File: config.mk
export PLATFORM = ihp-sg13g2
export DESIGN_NAME = instr_fetch
export DESIGN_NICKNAME = d
export VERILOG_FILES = /design/src/rtl/instr_fetch_pkg.sv /design/src/rtl/fetch_buf.sv /design/src/rtl/instr_fetch.sv
export SDC_FILE = /design/constraint.sdc
export NUM_CORES = 1
export LEC_CHECK = 0
export BUFFER_PORTS_ARGS = -buffer_cell sg13g2_buf_2
export CAP_MARGIN = 10
export CORE_ASPECT_RATIO = 0.8
export CORE_MARGIN = 24
export CORE_UTILIZATION = 45
export CTS_CLUSTER_DIAMETER = 60
export CTS_CLUSTER_SIZE = 7
export DETAILED_ROUTE_END_ITERATION = 10
export PLACE_DENSITY = 0.67
export SLEW_MARGIN = 10
export SYNTH_ARGS = -nofsm -noshare
export SYNTH_HDL_FRONTEND = slang
export SYNTH_SLANG_ARGS = --single-unit
File: constraint.sdc
create_clock -name clk -period 1.5 [get_ports clk]
set_input_delay 0.3 -clock clk [delete_from_list [all_inputs] [get_ports clk]]
set_output_delay 0.3 -clock clk [all_outputs]
set_load 0.005 [all_outputs]
File: src/rtl/instr_fetch_pkg.sv
// Shared fetch-stage constants: default widths, reset PC and memory depth.
package instr_fetch_pkg;

    localparam int            ADDR_W_DEF   = 12;
    localparam int            DATA_W_DEF   = 12;
    localparam logic [11:0]   RESET_PC_DEF = 12'h000;
    localparam int            IMEM_DEPTH   = 4096;
    localparam int            BUF_DEPTH    = 2;
    localparam int            CNT_W        = 2;

    // Slots still free once the buffered words and the outstanding read are counted.
    function automatic logic has_credit(input logic [CNT_W-1:0] count, input logic inflight);
        return ({1'b0, count} + {2'b00, inflight}) < 3'(BUF_DEPTH);
    endfunction

endpackage

File: src/rtl/fetch_buf.sv
// Two-entry {pc, instr} skid FIFO between the instruction memory and decode.
// Entry 0 is always the head; flush empties it in one cycle.
module fetch_buf
    import instr_fetch_pkg::*;
#(
    parameter int ADDR_W = ADDR_W_DEF,
    parameter int DATA_W = DATA_W_DEF
) (
    input  logic              clk,
    input  logic              rst_n,
    input  logic              push_i,
    input  logic [ADDR_W-1:0] push_pc_i,
    input  logic [DATA_W-1:0] push_instr_i,
    input  logic              pop_i,
    input  logic              flush_i,
    output logic [ADDR_W-1:0] head_pc_o,
    output logic [DATA_W-1:0] head_instr_o,
    output logic [CNT_W-1:0]  count_o
);

    logic [ADDR_W-1:0] pc_q    [BUF_DEPTH];
    logic [DATA_W-1:0] instr_q [BUF_DEPTH];
    logic [CNT_W-1:0]  count_q;

    // Storage and occupancy; push into the slot after the last valid entry,
    // pop shifts entry 1 down so the head stays in slot 0.
    always_ff @(posedge clk or negedge rst_n) begin
        if (!rst_n) begin
            count_q    <= '0;
            pc_q[0]    <= '0;
            pc_q[1]    <= '0;
            instr_q[0] <= '0;
            instr_q[1] <= '0;
        end else if (flush_i) begin
            count_q <= '0;
        end else begin
            unique case ({push_i, pop_i})
                2'b10: begin
                    if (count_q == 2'd0) begin
                        pc_q[0]    <= push_pc_i;
                        instr_q[0] <= push_instr_i;
                        count_q    <= count_q + 2'd1;
                    end else if (count_q == 2'd1) begin
                        pc_q[1]    <= push_pc_i;
                        instr_q[1] <= push_instr_i;
                        count_q    <= count_q + 2'd1;
                    end
                end
                2'b01: begin
                    pc_q[0]    <= pc_q[1];
                    instr_q[0] <= instr_q[1];
                    count_q    <= count_q - 2'd1;
                end
                2'b11: begin
                    // Occupancy unchanged; the new word lands right behind the survivor.
                    if (count_q == 2'd1) begin
                        pc_q[0]    <= push_pc_i;
                        instr_q[0] <= push_instr_i;
                    end else if (count_q == 2'd2) begin
                        pc_q[0]    <= pc_q[1];
                        instr_q[0] <= instr_q[1];
                        pc_q[1]    <= push_pc_i;
                        instr_q[1] <= push_instr_i;
                    end
                end
                default: ;
            endcase
        end
    end

    assign count_o      = count_q;
    assign head_pc_o    = (count_q == 2'd0) ? '0 : pc_q[0];
    assign head_instr_o = (count_q == 2'd0) ? '0 : instr_q[0];

endmodule

File: src/rtl/instr_fetch.sv
// Fetch stage: owns the PC, keeps one read in flight to the synchronous
// instruction memory and hands {pc, instr} to decode through a 2-entry buffer.
module instr_fetch
    import instr_fetch_pkg::*;
#(
    parameter int                ADDR_W   = ADDR_W_DEF,
    parameter int                DATA_W   = DATA_W_DEF,
    parameter logic [ADDR_W-1:0] RESET_PC = ADDR_W'(RESET_PC_DEF)
) (
    input  logic              clk,
    input  logic              rst_n,
    output logic [ADDR_W-1:0] imem_addr,
    input  logic [DATA_W-1:0] imem_data,
    input  logic              redirect_valid,
    input  logic [ADDR_W-1:0] redirect_pc,
    output logic              out_valid,
    input  logic              out_ready,
    output logic [ADDR_W-1:0] out_pc,
    output logic [DATA_W-1:0] out_instr
);

    logic [ADDR_W-1:0] fetch_pc_q, fetch_pc_d;
    logic [ADDR_W-1:0] inflight_pc_q, inflight_pc_d;
    logic              inflight_q, inflight_d;
    logic [CNT_W-1:0]  count;
    logic              pop, push, issue;

    // A redirect hides the wrong-path head and claims the memory port.
    assign out_valid = (count != '0) && !redirect_valid;
    assign pop       = out_valid && out_ready;
    assign push      = inflight_q && !redirect_valid;
    assign issue     = redirect_valid || pop || has_credit(count, inflight_q);
    assign imem_addr = redirect_valid ? redirect_pc : fetch_pc_q;

    // Next PC / in-flight tracking; a read is issued only when its response has a slot.
    always_comb begin
        fetch_pc_d    = fetch_pc_q;
        inflight_pc_d = inflight_pc_q;
        inflight_d    = 1'b0;
        if (issue) begin
            inflight_d    = 1'b1;
            inflight_pc_d = imem_addr;
            fetch_pc_d    = imem_addr + ADDR_W'(1);
        end
    end

    // Fetch control registers.
    always_ff @(posedge clk or negedge rst_n) begin
        if (!rst_n) begin
            fetch_pc_q    <= RESET_PC;
            inflight_q    <= 1'b0;
            inflight_pc_q <= '0;
        end else begin
            fetch_pc_q    <= fetch_pc_d;
            inflight_q    <= inflight_d;
            inflight_pc_q <= inflight_pc_d;
        end
    end

    fetch_buf #(
        .ADDR_W (ADDR_W),
        .DATA_W (DATA_W)
    ) u_buf (
        .clk          (clk),
        .rst_n        (rst_n),
        .push_i       (push),
        .push_pc_i    (inflight_pc_q),
        .push_instr_i (imem_data),
        .pop_i        (pop),
        .flush_i      (redirect_valid),
        .head_pc_o    (out_pc),
        .head_instr_o (out_instr),
        .count_o      (count)
    );

endmodule

# [Word-level counts from Yosys, hierarchy flattened]
# Cells that the tools add are included.
[totals] wordCells=64 n_memories=0 romBits=0 ram_bits=0 output_inout_bits=37 latchBits=0 regBits=75
[classes] add_sub_neg=4 n_div=0 reduce_logical=14 eq_ne=12 multipliers=0 mux=24 order_cmp=1 bitwise_logic=1 shifts=0
[op_table] op="12-bit 2-to-1 mux" n=13
[op_table] op="12-bit one-hot mux with 3 select lines" n=2
[op_table] op="24-bit 2-to-1 mux" n=2
[op_table] op="12-bit one-hot mux with 2 select lines" n=2
[op_table] op="12-bit by 1-bit adder with 12-bit output (second input constant)" n=1
[op_table] op="2-bit equality test (second input constant)" n=3
[op_table] op="2-bit 2-to-1 mux" n=3
[op_table] op="2-bit by 1-bit inequality test with 1-bit output (second input constant)" n=3
[op_table] op="6-bit AND reduction" n=1
[op_table] op="3-bit nonzero test" n=2
[op_table] op="2-bit by 1-bit equality test with 1-bit output (second input constant)" n=2
[op_table] op="2-bit inequality test (second input constant)" n=2
[op_table] op="4-bit by 2-bit inequality test with 1-bit output (second input constant)" n=1
[op_table] op="2-bit one-hot mux with 2 select lines" n=1
[op_table] op="4-bit AND reduction" n=1
[op_table] op="2-bit nonzero test" n=2
[op_table] op="2-bit by 1-bit adder with 3-bit output" n=1
[op_table] op="1-bit logical AND" n=3
[op_table] op="3-bit by 2-bit < comparator with 1-bit output (second input constant)" n=1
[op_table] op="3-bit by 1-bit inequality test with 1-bit output (second input constant)" n=1
[op_table] op="2-bit by 1-bit adder with 2-bit output (second input constant)" n=1
[op_table] op="2-bit logical NOT" n=1
[op_table] op="1-bit logical OR" n=2
[op_table] op="2-bit AND reduction" n=1
[op_table] op="4 further kinds" n=4

# [Longest topological paths before layout]
# Gate-level depths: netlist of the first run.
[logic_depth] ltp_word=6 mapped_depth=7

# [By module]
# Synthesis of the first run repeated with hierarchy kept, for this count alone.
[unflattened] hier_cells=303 area_unflattened_um2=6820.2
[by_module_without_submodules] module="fetch_buf" instances=1 cells_per_inst=178 area_each_um2=4405.3
[by_module_without_submodules] module="instr_fetch" instances=1 cells_per_inst=125 area_each_um2=2414.9

# [Worst setup path after synthesis of the first run]
# No wires, ideal clock.
[synth_timing] path_kind="input port to flip-flop" start="input redirect_valid" end="register fetch_pc_q[11]" t_required_ns=1.382 arrival_time_ns=0.999 path_slack_ns=0.383 cell_stages=6 n_path_buf=1 cell_sequence="buf_8 -> mux2_2 -> nand2_2 -> nor4_1 -> xnor2_1 -> mux2_1"
[synth_via] word_cells_on_any_way=7
[synth_rtl] item="start, declared" line_no="instr_fetch.sv:14" text="input logic redirect_valid,"
[synth_rtl] item="12-bit 2-to-1 mux" line_no="instr_fetch.sv:33" text="assign imem_addr = redirect_valid ? redirect_pc : fetch_pc_q;"
[synth_rtl] item="named net imem_addr[4]" line_no="instr_fetch.sv:12" text="output logic [ADDR_W-1:0] imem_addr,"
[synth_rtl] item="12-bit by 1-bit adder with 12-bit output" line_no="instr_fetch.sv:43" text="fetch_pc_d = imem_addr + ADDR_W'(1);"
[synth_rtl] item="end signal, assigned" line_no="instr_fetch.sv:54" text="fetch_pc_q <= fetch_pc_d;"
[synth_rtl] item="end, declared" line_no="instr_fetch.sv:22" text="logic [ADDR_W-1:0] fetch_pc_q, fetch_pc_d;"
# The timed path passes the listed nets, and every way through them passes these cells.
# A chain may end at the register's enable or synchronous reset.

# [Worst setup path in the final report of the first run]
[layout_timing] start="register u_buf.count_q[0] (netlist: u_buf.count_o[0])" end="output out_instr[7]"
[layout_via] elab_chain_cells=2
[layout_rtl] item="start, declared" line_no="fetch_buf.sv:23" text="logic [CNT_W-1:0] count_q;"
[layout_rtl] item="start signal, assigned" line_no="fetch_buf.sv:42" text="count_q <= count_q + 2'd1;"
[layout_rtl] item="start signal, assigned" line_no="fetch_buf.sv:46" text="count_q <= count_q + 2'd1;"
[layout_rtl] item="start signal, assigned" line_no="fetch_buf.sv:52" text="count_q <= count_q - 2'd1;"
[layout_rtl] item="2-bit logical NOT" line_no="fetch_buf.sv:73" text="assign head_instr_o = (count_q == 2'd0) ? '0 : instr_q[0];"
[layout_rtl] item="12-bit 2-to-1 mux" line_no="fetch_buf.sv:73"
[layout_rtl] item="end, declared" line_no="instr_fetch.sv:19" text="output logic [DATA_W-1:0] out_instr"
# No other way between the ends.

==> results of run 1 <==
## cell usage in the layout (no fill, tap or decap), types with 2 or more instances in the layout
cell	instances
a21oi_1	9
nor3_1	2
mux2_1	91
dfrbpq_1	75
mux2_2	2
and4_1	2
nor4_1	2
or2_1	3
buf_1	24
buf_8	16
a221oi_1	3
and2_1	2
inv_1	13
nand3_1	3
xnor2_1	8
buf_2	75
nor2b_1	28
nand3b_1	2
nor2_1	6
a21o_1	3
o21ai_1	14
nand2_1	12
buf_4	5
## metal layers
layer / vias up / global-route usage [%]
Metal1: 1326 / -
Metal2: 1133 / 14.0
Metal3: 34 / 9.88
Metal4: 0 / 0
Metal5: - / 0
## stage by stage
stage                     hold WS (ns)  setup slack (ns)  utilization (%)
final                            0.166             0.120             53.9
after global routing             0.142           0.00312             53.9
after CTS                        0.150           0.00381             53.9
after detailed placement         0.278            0.0674             51.0
after global placement           0.272             0.136             51.0
after floorplan                  0.260             0.383                -
## flip-flops by register name, indices dropped and copies added (netlist names)
signal         cells
fetch_pc_q        12
inflight_pc_q     12
inflight_q         1
u_buf.count_o      2
u_buf.instr_q     24
u_buf.pc_q        24
## final timing paths
check | start | endpoint | slack [ns] | depth (start not counted)
min in group asynchronous | rst_n | u_buf.pc_q[4] | 0.29 | 2
worst min-delay path | imem_data[6] | u_buf.instr_q[6] | 0.17 | 2
worst max register to register | inflight_q | u_buf.instr_q[18] | 0.25 | 6
worst min register to register | fetch_pc_q[4] | fetch_pc_q[4] | 0.29 | 2
worst max-delay path | u_buf.count_o[0] | out_instr[7] | 0.12 | 5
max in group asynchronous | rst_n | u_buf.instr_q[16] | 0.85 | 3
## power by group through the flow
stage	Combinational (mW)	Clock (mW)	Sequential [mW]
3_5_place_dp	1.33	0	4.00
6_report	1.33	1.34	3.97
4_1_cts	1.35	1.37	3.98
5_1_grt	1.47	1.46	4.05
2_1_floorplan	0.954	0	3.90
3_3_place_gp	1.31	0	3.98
## area by class of cell
type                    instances  area share [%]
flip-flops and latches         75            47.0
multi-input cells             200            35.2
repair buffers                103            11.7
clock buffers                  17            5.02
inverters                       9           0.651
clock inverters                 5           0.349
## critical path: cells and delay by family, from the launching register on
kind / cells / cell delay (ns)
buf+inv: 3 / 0.36
flops: 1 / 0.23
simple gates: 2 / 0.16
## kinds of logic after synthesis
kind of cell / count (synthesis) / share of synthesized area [%]
simple gates: 67 / 9.13
xor+xnor: 9 / 1.94
buf+inv: 27 / 4.66
mux: 93 / 25.1
flops: 75 / 54.5
compound gates: 31 / 4.68
## what timing repair did
action | CTS | global route
gates resized for setup | 1 | 4
cloned | 0 | 0
hold endpoints to repair | 0 | 0
setup endpoints to repair | 18 | 18
setup buffers | 0 | 0
==> out/qor.csv, run 1 <==
stage;metric;value;unit
status;status;complete, but fails checks;
status;violations;fanout limit;
finish;antenna_cells;0;
global_route;track_usage;5.85;%
clock_network;cts_inserted_buffers;17;
drt;drt-pass1-iter-count;4;
worst_setup_path;cp_common_cell;buf_2;
yosys;synth.top_cells.by_count;mux2_1 (91), dfrbpq_1 (75), nor2b_1 (28);
yosys;synth_area;0.00674;sq mm
yosys;yosysSeqAreaShare;54.5;%
timing;max_slew_margin;84.6;%
yosys;syn_area_per_cell;22.3;sq um
drt;dr_wl_metal3;5650;um
timing;max_freq;724;MHz
clock_network;clock_sinks;75;
drt;dr.first_iter.drc_count;158;
yosys;ys_seq_elements;75;
pwr;p_switching;1.30;mW
die;pin_count;65;
finish;drive_gt1_share;25.2;%
clock_network;cts_root_buf;buf_4;
global_route;grt_pass1_vias;2740;
die;die_area;0.0291;sq mm
placed_design;hpwl;9180;um
clock_network;clk_pin_slew_worst_paths;0.03;ns
drt;drt-total-wl;12000;um
clock_network;hold_buffers;0;
clock_network;clockBufferDepth;2;
pwr;p_int;5.35;mW
worst_setup_path;cpPeakStageDelay;0.23;ns
worst_setup_path;worst_setup_path_start_kind;register;
finish;register_area;0.00367;sq mm
pwr;finalPower;6.65;mW
timing;rsz0062_at_grt;no;
clock_network;cts_tree;done;
yosys;ys_types;32;
worst_setup_path;critPathRequiredTime;1.20;ns
finish;nNetsFinal;434;
pwr;pwr-share-comb;20.0;%
die;start_util;46.6;%
die;die_x;185;um
worst_setup_path;cp_max_fo;8;
timing;finalClockSkew;0.00401;ns
timing;fanout_violations;1;
placed_design;placed_area;0.00738;sq mm
die;fp-row-count;28;
pwr;vdd_drop_max;7.10;mV
clock_network;cts_max_level;4;
yosys;syn_inst;302;
timing;worstMarginPinSlew;0.387;ns
global_route;grt_max_degree;17;
pwr;swShare;19.5;%
yosys;synth_fp_nets;330;
die;num_tap_cells;0;
pwr;powerDensity;851;mW/mm^2
timing;min_period_over_period;92.0;%
drt;antenna_left;0;
yosys;yosysMostFrequentCell;mux2_1;
worst_setup_path;cp-end-kind;primary output;
yosys;ys.flop_type;dfrbpq_1;
pwr;pwr-share-seq;59.8;%
finish;fill_cells;775;
placed_design;placedCellCount;387;
timing;final-hold-violation-count;0;
worst_setup_path;crit_chain;nor2_2, buf_4, buf_2, nor2b_1, buf_2;
timing;setup_tns;0;ns
worst_setup_path;criticalPathCategory;reg -> out;
die;die_height;157;um
yosys;synth.area.top_cells;dfrbpq_1 (55%), mux2_1 (24%), nor2b_1 (3.8%), o21ai_1 (1.9%), buf_8 (1.7%);
placed_design;globalplace.congestion;0.522;
drt;routedWlPerCell;29.3;um
global_route;grt_overflow;0;
timing;setup_viol;0;
finish;final_cell_area;0.00781;sq mm
clock_network;clk_latency;0.34;ns
finish;syn_to_final_growth;15.9;%
global_route;antenna_found_initial;0;
pwr;p_leak;471;nW
drt;num_vias;2493;
flow_run;max_cap_violations;0;
pwr;p_clk_share;20.2;%
global_route;grt_pass1_wl;18700;um
drt;drc;0;
timing;slew_viol_final;0;
drt;routed.top_layer;Metal4;
drt;via_per_inst;6.10;
worst_setup_path;worst_path_max_delay_cell;dfrbpq_1;
worst_hold_path;hold_path.class;in -> reg;
finish;multi_input_area;0.00275;sq mm
die;fp.coreArea;0.0145;sq mm
worst_setup_path;crit_arrival;1.08;ns
placed_design;port_buffers;64;
yosys;yosys_warnings;1;
yosys;synth_top_area_share;54.5;%
yosys;yosys.area.top_type;dfrbpq_1;
finish;finalNonFillerCells;409;
timing;finalCriticalPeriod;1.38;ns
drt;wl_metal4;129;um
drt;wl_metal2;6210;um
No activity file was read; power rests on OpenSTA's default activity.
==> inputs of run 2 (changes only) <==
==> constraint.sdc (replaced) <==
create_clock -name clk -period 1.6 [get_ports clk]
set_input_delay 0.32 -clock clk [delete_from_list [all_inputs] [get_ports clk]]
set_output_delay 0.32 -clock clk [all_outputs]
set_load 0.005 [all_outputs]
==> run 2 against run 1 <==
Compared with the run above: the flow still finishes with violations (fanout limit); clock-buffer cell count stayed put; non-clock buffer count is 5 higher; global-route usage hardly changed; total power is 6.1% lower.
==> out/qor.csv, run 2 (synthesis results as in run 1) <==
stage;metric;value;unit;change
pwr;swShare;19.4;%;-0.10 points
worst_setup_path;r2r_start;u_buf.count_o[0];;
finish;finalNonFillerCells;414;;+1.2%
clock_network;clk_pin_slew_worst_paths;0.03;ns;about the same
global_route;grt_pass1_vias;2833;;+3.4%
drt;via_per_inst;6.06;;-0.65%
pwr;vdd_drop_max;4.05;mV;-43%
worst_hold_path;hp-start;imem_data[9];;
finish;syn_to_final_growth;16.6;%;
clock_network;cts_tree;done;;
status;status;complete, but fails checks;;
die;pin_count;65;;unchanged
drt;antenna_left;0;;unchanged
placed_design;hpwl;9130;um;-0.49%
die;die_x;185;um;unchanged
finish;fill_cells;772;;-0.39%
timing;min_period_over_period;91.2;%;
worst_hold_path;min_to;u_buf.instr_q[9];;
worst_setup_path;crit_arrival;1.14;ns;+0.06 ns
worst_setup_path;reg2reg_depth;6;;unchanged
timing;max_freq;685;MHz;
pwr;finalPower;6.24;mW;-6.1%
worst_setup_path;criticalPathCategory;reg -> out;;
timing;whs;0.185;ns;+0.0191 ns
timing;setup_viol;0;;unchanged
drt;drt-pass1-iter-count;4;;unchanged
finish;nNetsFinal;439;;+1.2%
drt;dr_wl_metal3;5720;um;+1.3%
drt;num_vias;2507;;+0.56%
timing;fanout_violations;1;;unchanged
pwr;p_leak;470;nW;-0.26%
drt;wl_metal2;6000;um;-3.3%
worst_setup_path;worst_setup_path_start_kind;register;;
worst_setup_path;cpPeakStageDelay;0.24;ns;about the same
clock_network;clock_sinks;75;;unchanged
flow_run;max_cap_violations;0;;unchanged
clock_network;clk_latency;0.34;ns;about the same
drt;drc;0;;unchanged
finish;reg_top3;u_buf.instr_q x24, u_buf.pc_q x24;;
global_route;grt_overflow;0;;unchanged
pwr;pwr-share-comb;20.3;%;+0.3 points
worst_setup_path;crit_chain;nor2_2, buf_1, buf_2, nor2b_1, buf_2;;
clock_network;clockBufferDepth;2;;unchanged
placed_design;placedCellCount;388;;+0.26%
clock_network;cts_inserted_buffers;17;;unchanged
timing;rsz0062_at_grt;no;;
global_route;track_usage;5.81;%;-0.048 points
timing;final-hold-violation-count;0;;unchanged
timing;max_slew_margin;90.0;%;+5.5 points
die;num_tap_cells;0;;unchanged
worst_setup_path;r2r_end;u_buf.pc_q[21];;
worst_setup_path;cp_max_fo;8;;unchanged
worst_hold_path;hold_depth;2;;unchanged
pwr;p_clk_share;20.1;%;about the same
timing;worstMarginPinSlew;0.250;ns;-0.137 ns
finish;final_core_util;54.3;%;+0.36 points
timing;finalCriticalPeriod;1.46;ns;
placed_design;port_buffers;64;;unchanged
die;fp.coreArea;0.0145;sq mm;unchanged
clock_network;cts_max_level;4;;unchanged
drt;wl_metal4;101;um;-22%
timing;slew_viol_final;0;;unchanged
finish;final_common_cell;mux2_1;;
timing;setup_tns;0;ns;unchanged
worst_hold_path;hold_path.class;in -> reg;;
pwr;powerDensity;794;mW/mm^2;-6.7%
clock_network;cts_root_buf;buf_4;;
die;die_height;157;um;unchanged
timing;finalClockSkew;0.00600;ns;+0.00198 ns
worst_setup_path;critPathRequiredTime;1.28;ns;+0.08 ns
worst_setup_path;cp_common_cell;buf_2;;
placed_design;globalplace.congestion;0.525;;+0.54%
worst_setup_path;ff2ff_setup_slack;0.27;ns;+0.02 ns
drt;routedWlPerCell;28.6;um;-2.5%
finish;drive_gt1_share;24.2;%;-1.0 points
worst_setup_path;worst_path_max_delay_cell;dfrbpq_1;;
die;fp-row-count;28;;unchanged
pwr;p_int;5.03;mW;-6.0%
finish;antenna_cells;0;;unchanged
pwr;pwr-share-seq;59.6;%;-0.2 points
drt;drt-total-wl;11800;um;-1.3%
finish;layout_common_cells;mux2_1 (91), dfrbpq_1 (75), buf_2 (73), buf_1 (32), nor2b_1 (28);;
clock_network;hold_buffers;0;;unchanged
pwr;p_switching;1.21;mW;-6.6%
worst_setup_path;cp-end-kind;primary output;;
global_route;grt_max_degree;17;;unchanged
global_route;antenna_found_initial;0;;unchanged
die;die_area;0.0291;sq mm;unchanged
die;start_util;46.6;%;unchanged
drt;dr.first_iter.drc_count;134;;-15%
status;violations;fanout limit;;
global_route;grt_pass1_wl;18700;um;+0.35%
==> run 2: changes by cell type in the layout (fill, tap and decap cells not counted), sizes merged <==
cell / previous run / this run
buf: 120 / 125
==> run 2: layout make-up <==
class / count / area [sq um] / area share [%]
clock inverters: 5 / 27.2 / 0.346
flip-flops and latches: 75 / 3670 / 46.7
repair buffers: 108 / 965 / 12.3
clock buffers: 17 / 392 / 4.98
inverters: 9 / 50.8 / 0.646
multi-input cells: 200 / 2750 / 35.0
==> run 2: per-stage QoR <==
| step | cell area [sq um] | setup slack [ns] |
|---|---|---|
| floorplan | 6740 | 0.463 |
| finish | 7860 | 0.141 |
| global route | 7860 | 0.0173 |
| global placement | 7390 | 0.217 |
| detailed placement | 7390 | 0.166 |
| CTS | 7810 | 0.00197 |
==> run 2: power by group through the flow <==
stage	Clock (mW)	Combinational [mW]	Sequential (mW)
after floorplan	0	0.894	3.65
after global placement	0	1.24	3.73
after detailed placement	0	1.27	3.74
after CTS	1.28	1.27	3.73
after global routing	1.35	1.41	3.79
final	1.25	1.27	3.72
==> run 2: how the worst max path moves through the flow <==
stage	from	to	slack, ns	cells past startpoint
2_1_floorplan	redirect_valid	fetch_pc_q[11]	0.46	6
3_3_place_gp	redirect_valid	u_buf.pc_q[21]	0.22	6
3_5_place_dp	redirect_valid	fetch_pc_q[7]	0.17	8
4_1_cts	u_buf.count_o[0]	out_instr[8]	0.002	5
5_1_grt	u_buf.count_o[0]	out_pc[0]	0.02	5
6_report	u_buf.count_o[0]	out_instr[8]	0.14	5
==> run 2: routing by layer <==
layer	part of all wire [%]	vias up	global-route usage (%)
Metal3	48	32	9.87
Metal4	0.85	0	0
Metal1	-	1332	-
Metal2	51	1143	13.8
Metal5	0	-	0
==> run 2: critical path, delay by kind of cell (launching register included) <==
family	cells	cell delay (ns)
buffers and inverters	3	0.35
flip-flops	1	0.24
AND/OR/NAND/NOR	2	0.22
==> run 2: timing repair <==
| item | 4_1_cts | 5_1_grt |
|---|---|---|
| hold endpoints to repair | 0 | 0 |
| endpoints found under the setup margin | 1 | 16 |
| pin swaps | 1 | 1 |
| resized for setup | 0 | 2 |
| setup buffers | 0 | 4 |
==> inputs of run 3 (changes only) <==
--- a/config.mk
+++ b/config.mk
@@ -7,7 +7,7 @@
 export LEC_CHECK = 0
 export BUFFER_PORTS_ARGS = -buffer_cell sg13g2_buf_2
 export CAP_MARGIN = 10
-export CORE_ASPECT_RATIO = 0.8
+export CORE_ASPECT_RATIO = 0.5
 export CORE_MARGIN = 24
 export CORE_UTILIZATION = 45
 export CTS_CLUSTER_DIAMETER = 60
==> run 3 against run 2 <==
Compared with the run above: die area up 2.2%; largest cell class unchanged; total power rose by 14%; non-clock buffer count decreased by 7; sequential cell count stayed put; highest routed layer unchanged; global-route usage fell by 0.19 points; clock power rose by 71%; the flow still finishes with violations (fanout limit).
==> out/qor.csv, run 3 (synthesis results as in run 1) <==
stage;metric;value;unit;change
status;status;complete, but fails checks;;
status;violations;fanout limit;;
worst_setup_path;r2r_end;u_buf.instr_q[9];;
die;die_area;0.0297;sq mm;+2.2%
timing;max_freq;685;MHz;about the same
worst_setup_path;worst_path_max_delay_cell;dfrbpq_1;;
global_route;grt_overflow;0;;unchanged
timing;finalCriticalPeriod;1.46;ns;+0.00121 ns
finish;drive_gt1_share;23.3;%;-0.81 points
worst_hold_path;hold_path.class;in -> reg;;
worst_hold_path;hp-start;imem_data[6];;
global_route;grt_max_degree;17;;unchanged
clock_network;clockBufferDepth;2;;unchanged
finish;reg_top3;u_buf.instr_q x24, u_buf.pc_q x24;;
global_route;antenna_found_initial;0;;unchanged
timing;worstMarginPinSlew;0.270;ns;+0.0200 ns
die;fp-row-count;22;;-21%
drt;routedWlPerCell;29.3;um;+2.5%
clock_network;hold_buffers;0;;unchanged
die;num_tap_cells;0;;unchanged
finish;final_common_cell;mux2_1;;
clock_network;clk_latency;0.29;ns;-0.05 ns
clock_network;clock_sinks;75;;unchanged
flow_run;max_cap_violations;0;;unchanged
finish;nNetsFinal;432;;-1.6%
global_route;track_usage;5.61;%;-0.19 points
pwr;powerDensity;874;mW/mm^2;+10%
timing;final-hold-violation-count;0;;unchanged
worst_setup_path;ff2ff_setup_slack;0.28;ns;about the same
pwr;p_leak;456;nW;-3.0%
die;die_height;135;um;-15%
drt;drc;0;;unchanged
timing;fanout_violations;1;;unchanged
clock_network;cts_max_level;4;;unchanged
worst_hold_path;hold_depth;2;;unchanged
clock_network;cts_inserted_buffers;17;;unchanged
drt;num_vias;2476;;-1.2%
timing;setup_tns;0;ns;unchanged
timing;setup_viol;0;;unchanged
worst_setup_path;crit_arrival;1.14;ns;about the same
worst_setup_path;reg2reg_depth;6;;unchanged
worst_setup_path;cp_max_fo;8;;unchanged
die;fp.coreArea;0.0144;sq mm;-0.75%
worst_setup_path;critPathRequiredTime;1.28;ns;about the same
placed_design;globalplace.congestion;0.523;;-0.38%
worst_setup_path;criticalPathCategory;reg -> out;;
clock_network;cts_tree;done;;
die;start_util;46.9;%;+0.35 points
worst_setup_path;worst_setup_path_start_kind;register;;
placed_design;hpwl;9510;um;+4.1%
die;pin_count;65;;unchanged
finish;syn_to_final_growth;20.5;%;
drt;via_per_inst;6.08;;+0.46%
worst_setup_path;r2r_start;u_buf.count_o[1];;
drt;drt-total-wl;11900;um;+0.79%
drt;antenna_left;0;;unchanged
clock_network;clk_pin_slew_worst_paths;0.03;ns;about the same
timing;min_period_over_period;91.3;%;about the same
placed_design;port_buffers;64;;unchanged
clock_network;cts_root_buf;buf_8;;
global_route;grt_pass1_wl;18700;um;-0.27%
worst_setup_path;cp_common_cell;buf_2;;
timing;max_slew_margin;89.2;%;-0.80 points
drt;drt-pass1-iter-count;4;;unchanged
die;die_x;221;um;+20%
timing;slew_viol_final;0;;unchanged
worst_setup_path;crit_chain;nor2_2, buf_1, buf_2, nor2b_1, buf_2;;
worst_hold_path;min_to;u_buf.instr_q[6];;
drt;dr.first_iter.drc_count;137;;+2.2%
global_route;grt_pass1_vias;2743;;-3.2%
pwr;finalPower;7.09;mW;+14%
timing;rsz0062_at_grt;no;;
timing;finalClockSkew;0.00564;ns;-0.000361 ns
pwr;vdd_drop_max;9.65;mV;+140%
finish;antenna_cells;0;;unchanged
worst_setup_path;cp-end-kind;primary output;;
worst_setup_path;cpPeakStageDelay;0.24;ns;about the same
finish;layout_common_cells;mux2_1 (91), dfrbpq_1 (75), buf_2 (70), buf_1 (30), nor2b_1 (28);;
## run 3: cell count changes in the layout (fill, tap and decap cells not counted)
cell	change
buf_2	-3
buf_16	+16
buf_8	-18
buf_1	-2
## run 3: critical path: cells and delay by family (launching register included)
family | cells | cell delay (ns)
flops | 1 | 0.24
simple gates | 2 | 0.21
buf+inv | 3 | 0.41
## run 3: what timing repair did
action                                  in CTS  in global routing
resized for setup                            0                  1
setup buffers                                0                  0
endpoints found under the setup margin       0                  8
## run 3: cell type report
type,count,area [sq um]
clock buffers,17,749
clock inverters,5,27.2
fillers,737,6250
inverters,9,50.8
multi-input cells,200,2750
flip-flops and latches,75,3670
repair buffers,101,867
## run 3: metrics by stage
| stage | area [sq um] | worst slack [ns] | instances | hold WS [ns] | utilization [%] |
|---|---|---|---|---|---|
| floorplan | 6740 | 0.463 | 302 | 0.260 | - |
| global placement | 7340 | 0.239 | 385 | 0.274 | 51.1 |
| detailed placement | 7340 | 0.169 | 385 | 0.277 | 51.1 |
| CTS | 8120 | 0.0556 | 407 | 0.210 | 56.5 |
| global route | 8120 | 0.0295 | 407 | 0.215 | 56.5 |
| finish | 8120 | 0.139 | 407 | 0.230 | 56.5 |
## run 3: how the worst max path moves through the flow
stage                      from          endpoint  slack [ns]  depth (start not counted)
2_1_floorplan    redirect_valid    fetch_pc_q[11]        0.46                          6
3_3_place_gp          out_ready  u_buf.instr_q[9]        0.24                          7
3_5_place_dp          out_ready  u_buf.instr_q[1]        0.17                          7
4_1_cts        u_buf.count_o[0]      out_instr[2]        0.06                          5
5_1_grt        u_buf.count_o[0]      out_instr[2]        0.03                          5
6_report       u_buf.count_o[0]      out_instr[9]        0.14                          5
## run 3: power breakdown
| part | internal, mW | total, mW | switching (mW) |
|---|---|---|---|
| logic | 0.765 | 1.23 | 0.465 |
| registers | 3.47 | 3.73 | 0.255 |
| clock network | 1.50 | 2.14 | 0.635 |
## run 3: per-layer routing
layer	up-vias	GRT usage, %	wire [um]
Metal1	1321	-	-
Metal2	1130	13.6	6270
Metal3	25	9.29	5570
Metal4	0	0.0152	84
Metal5	-	0	0
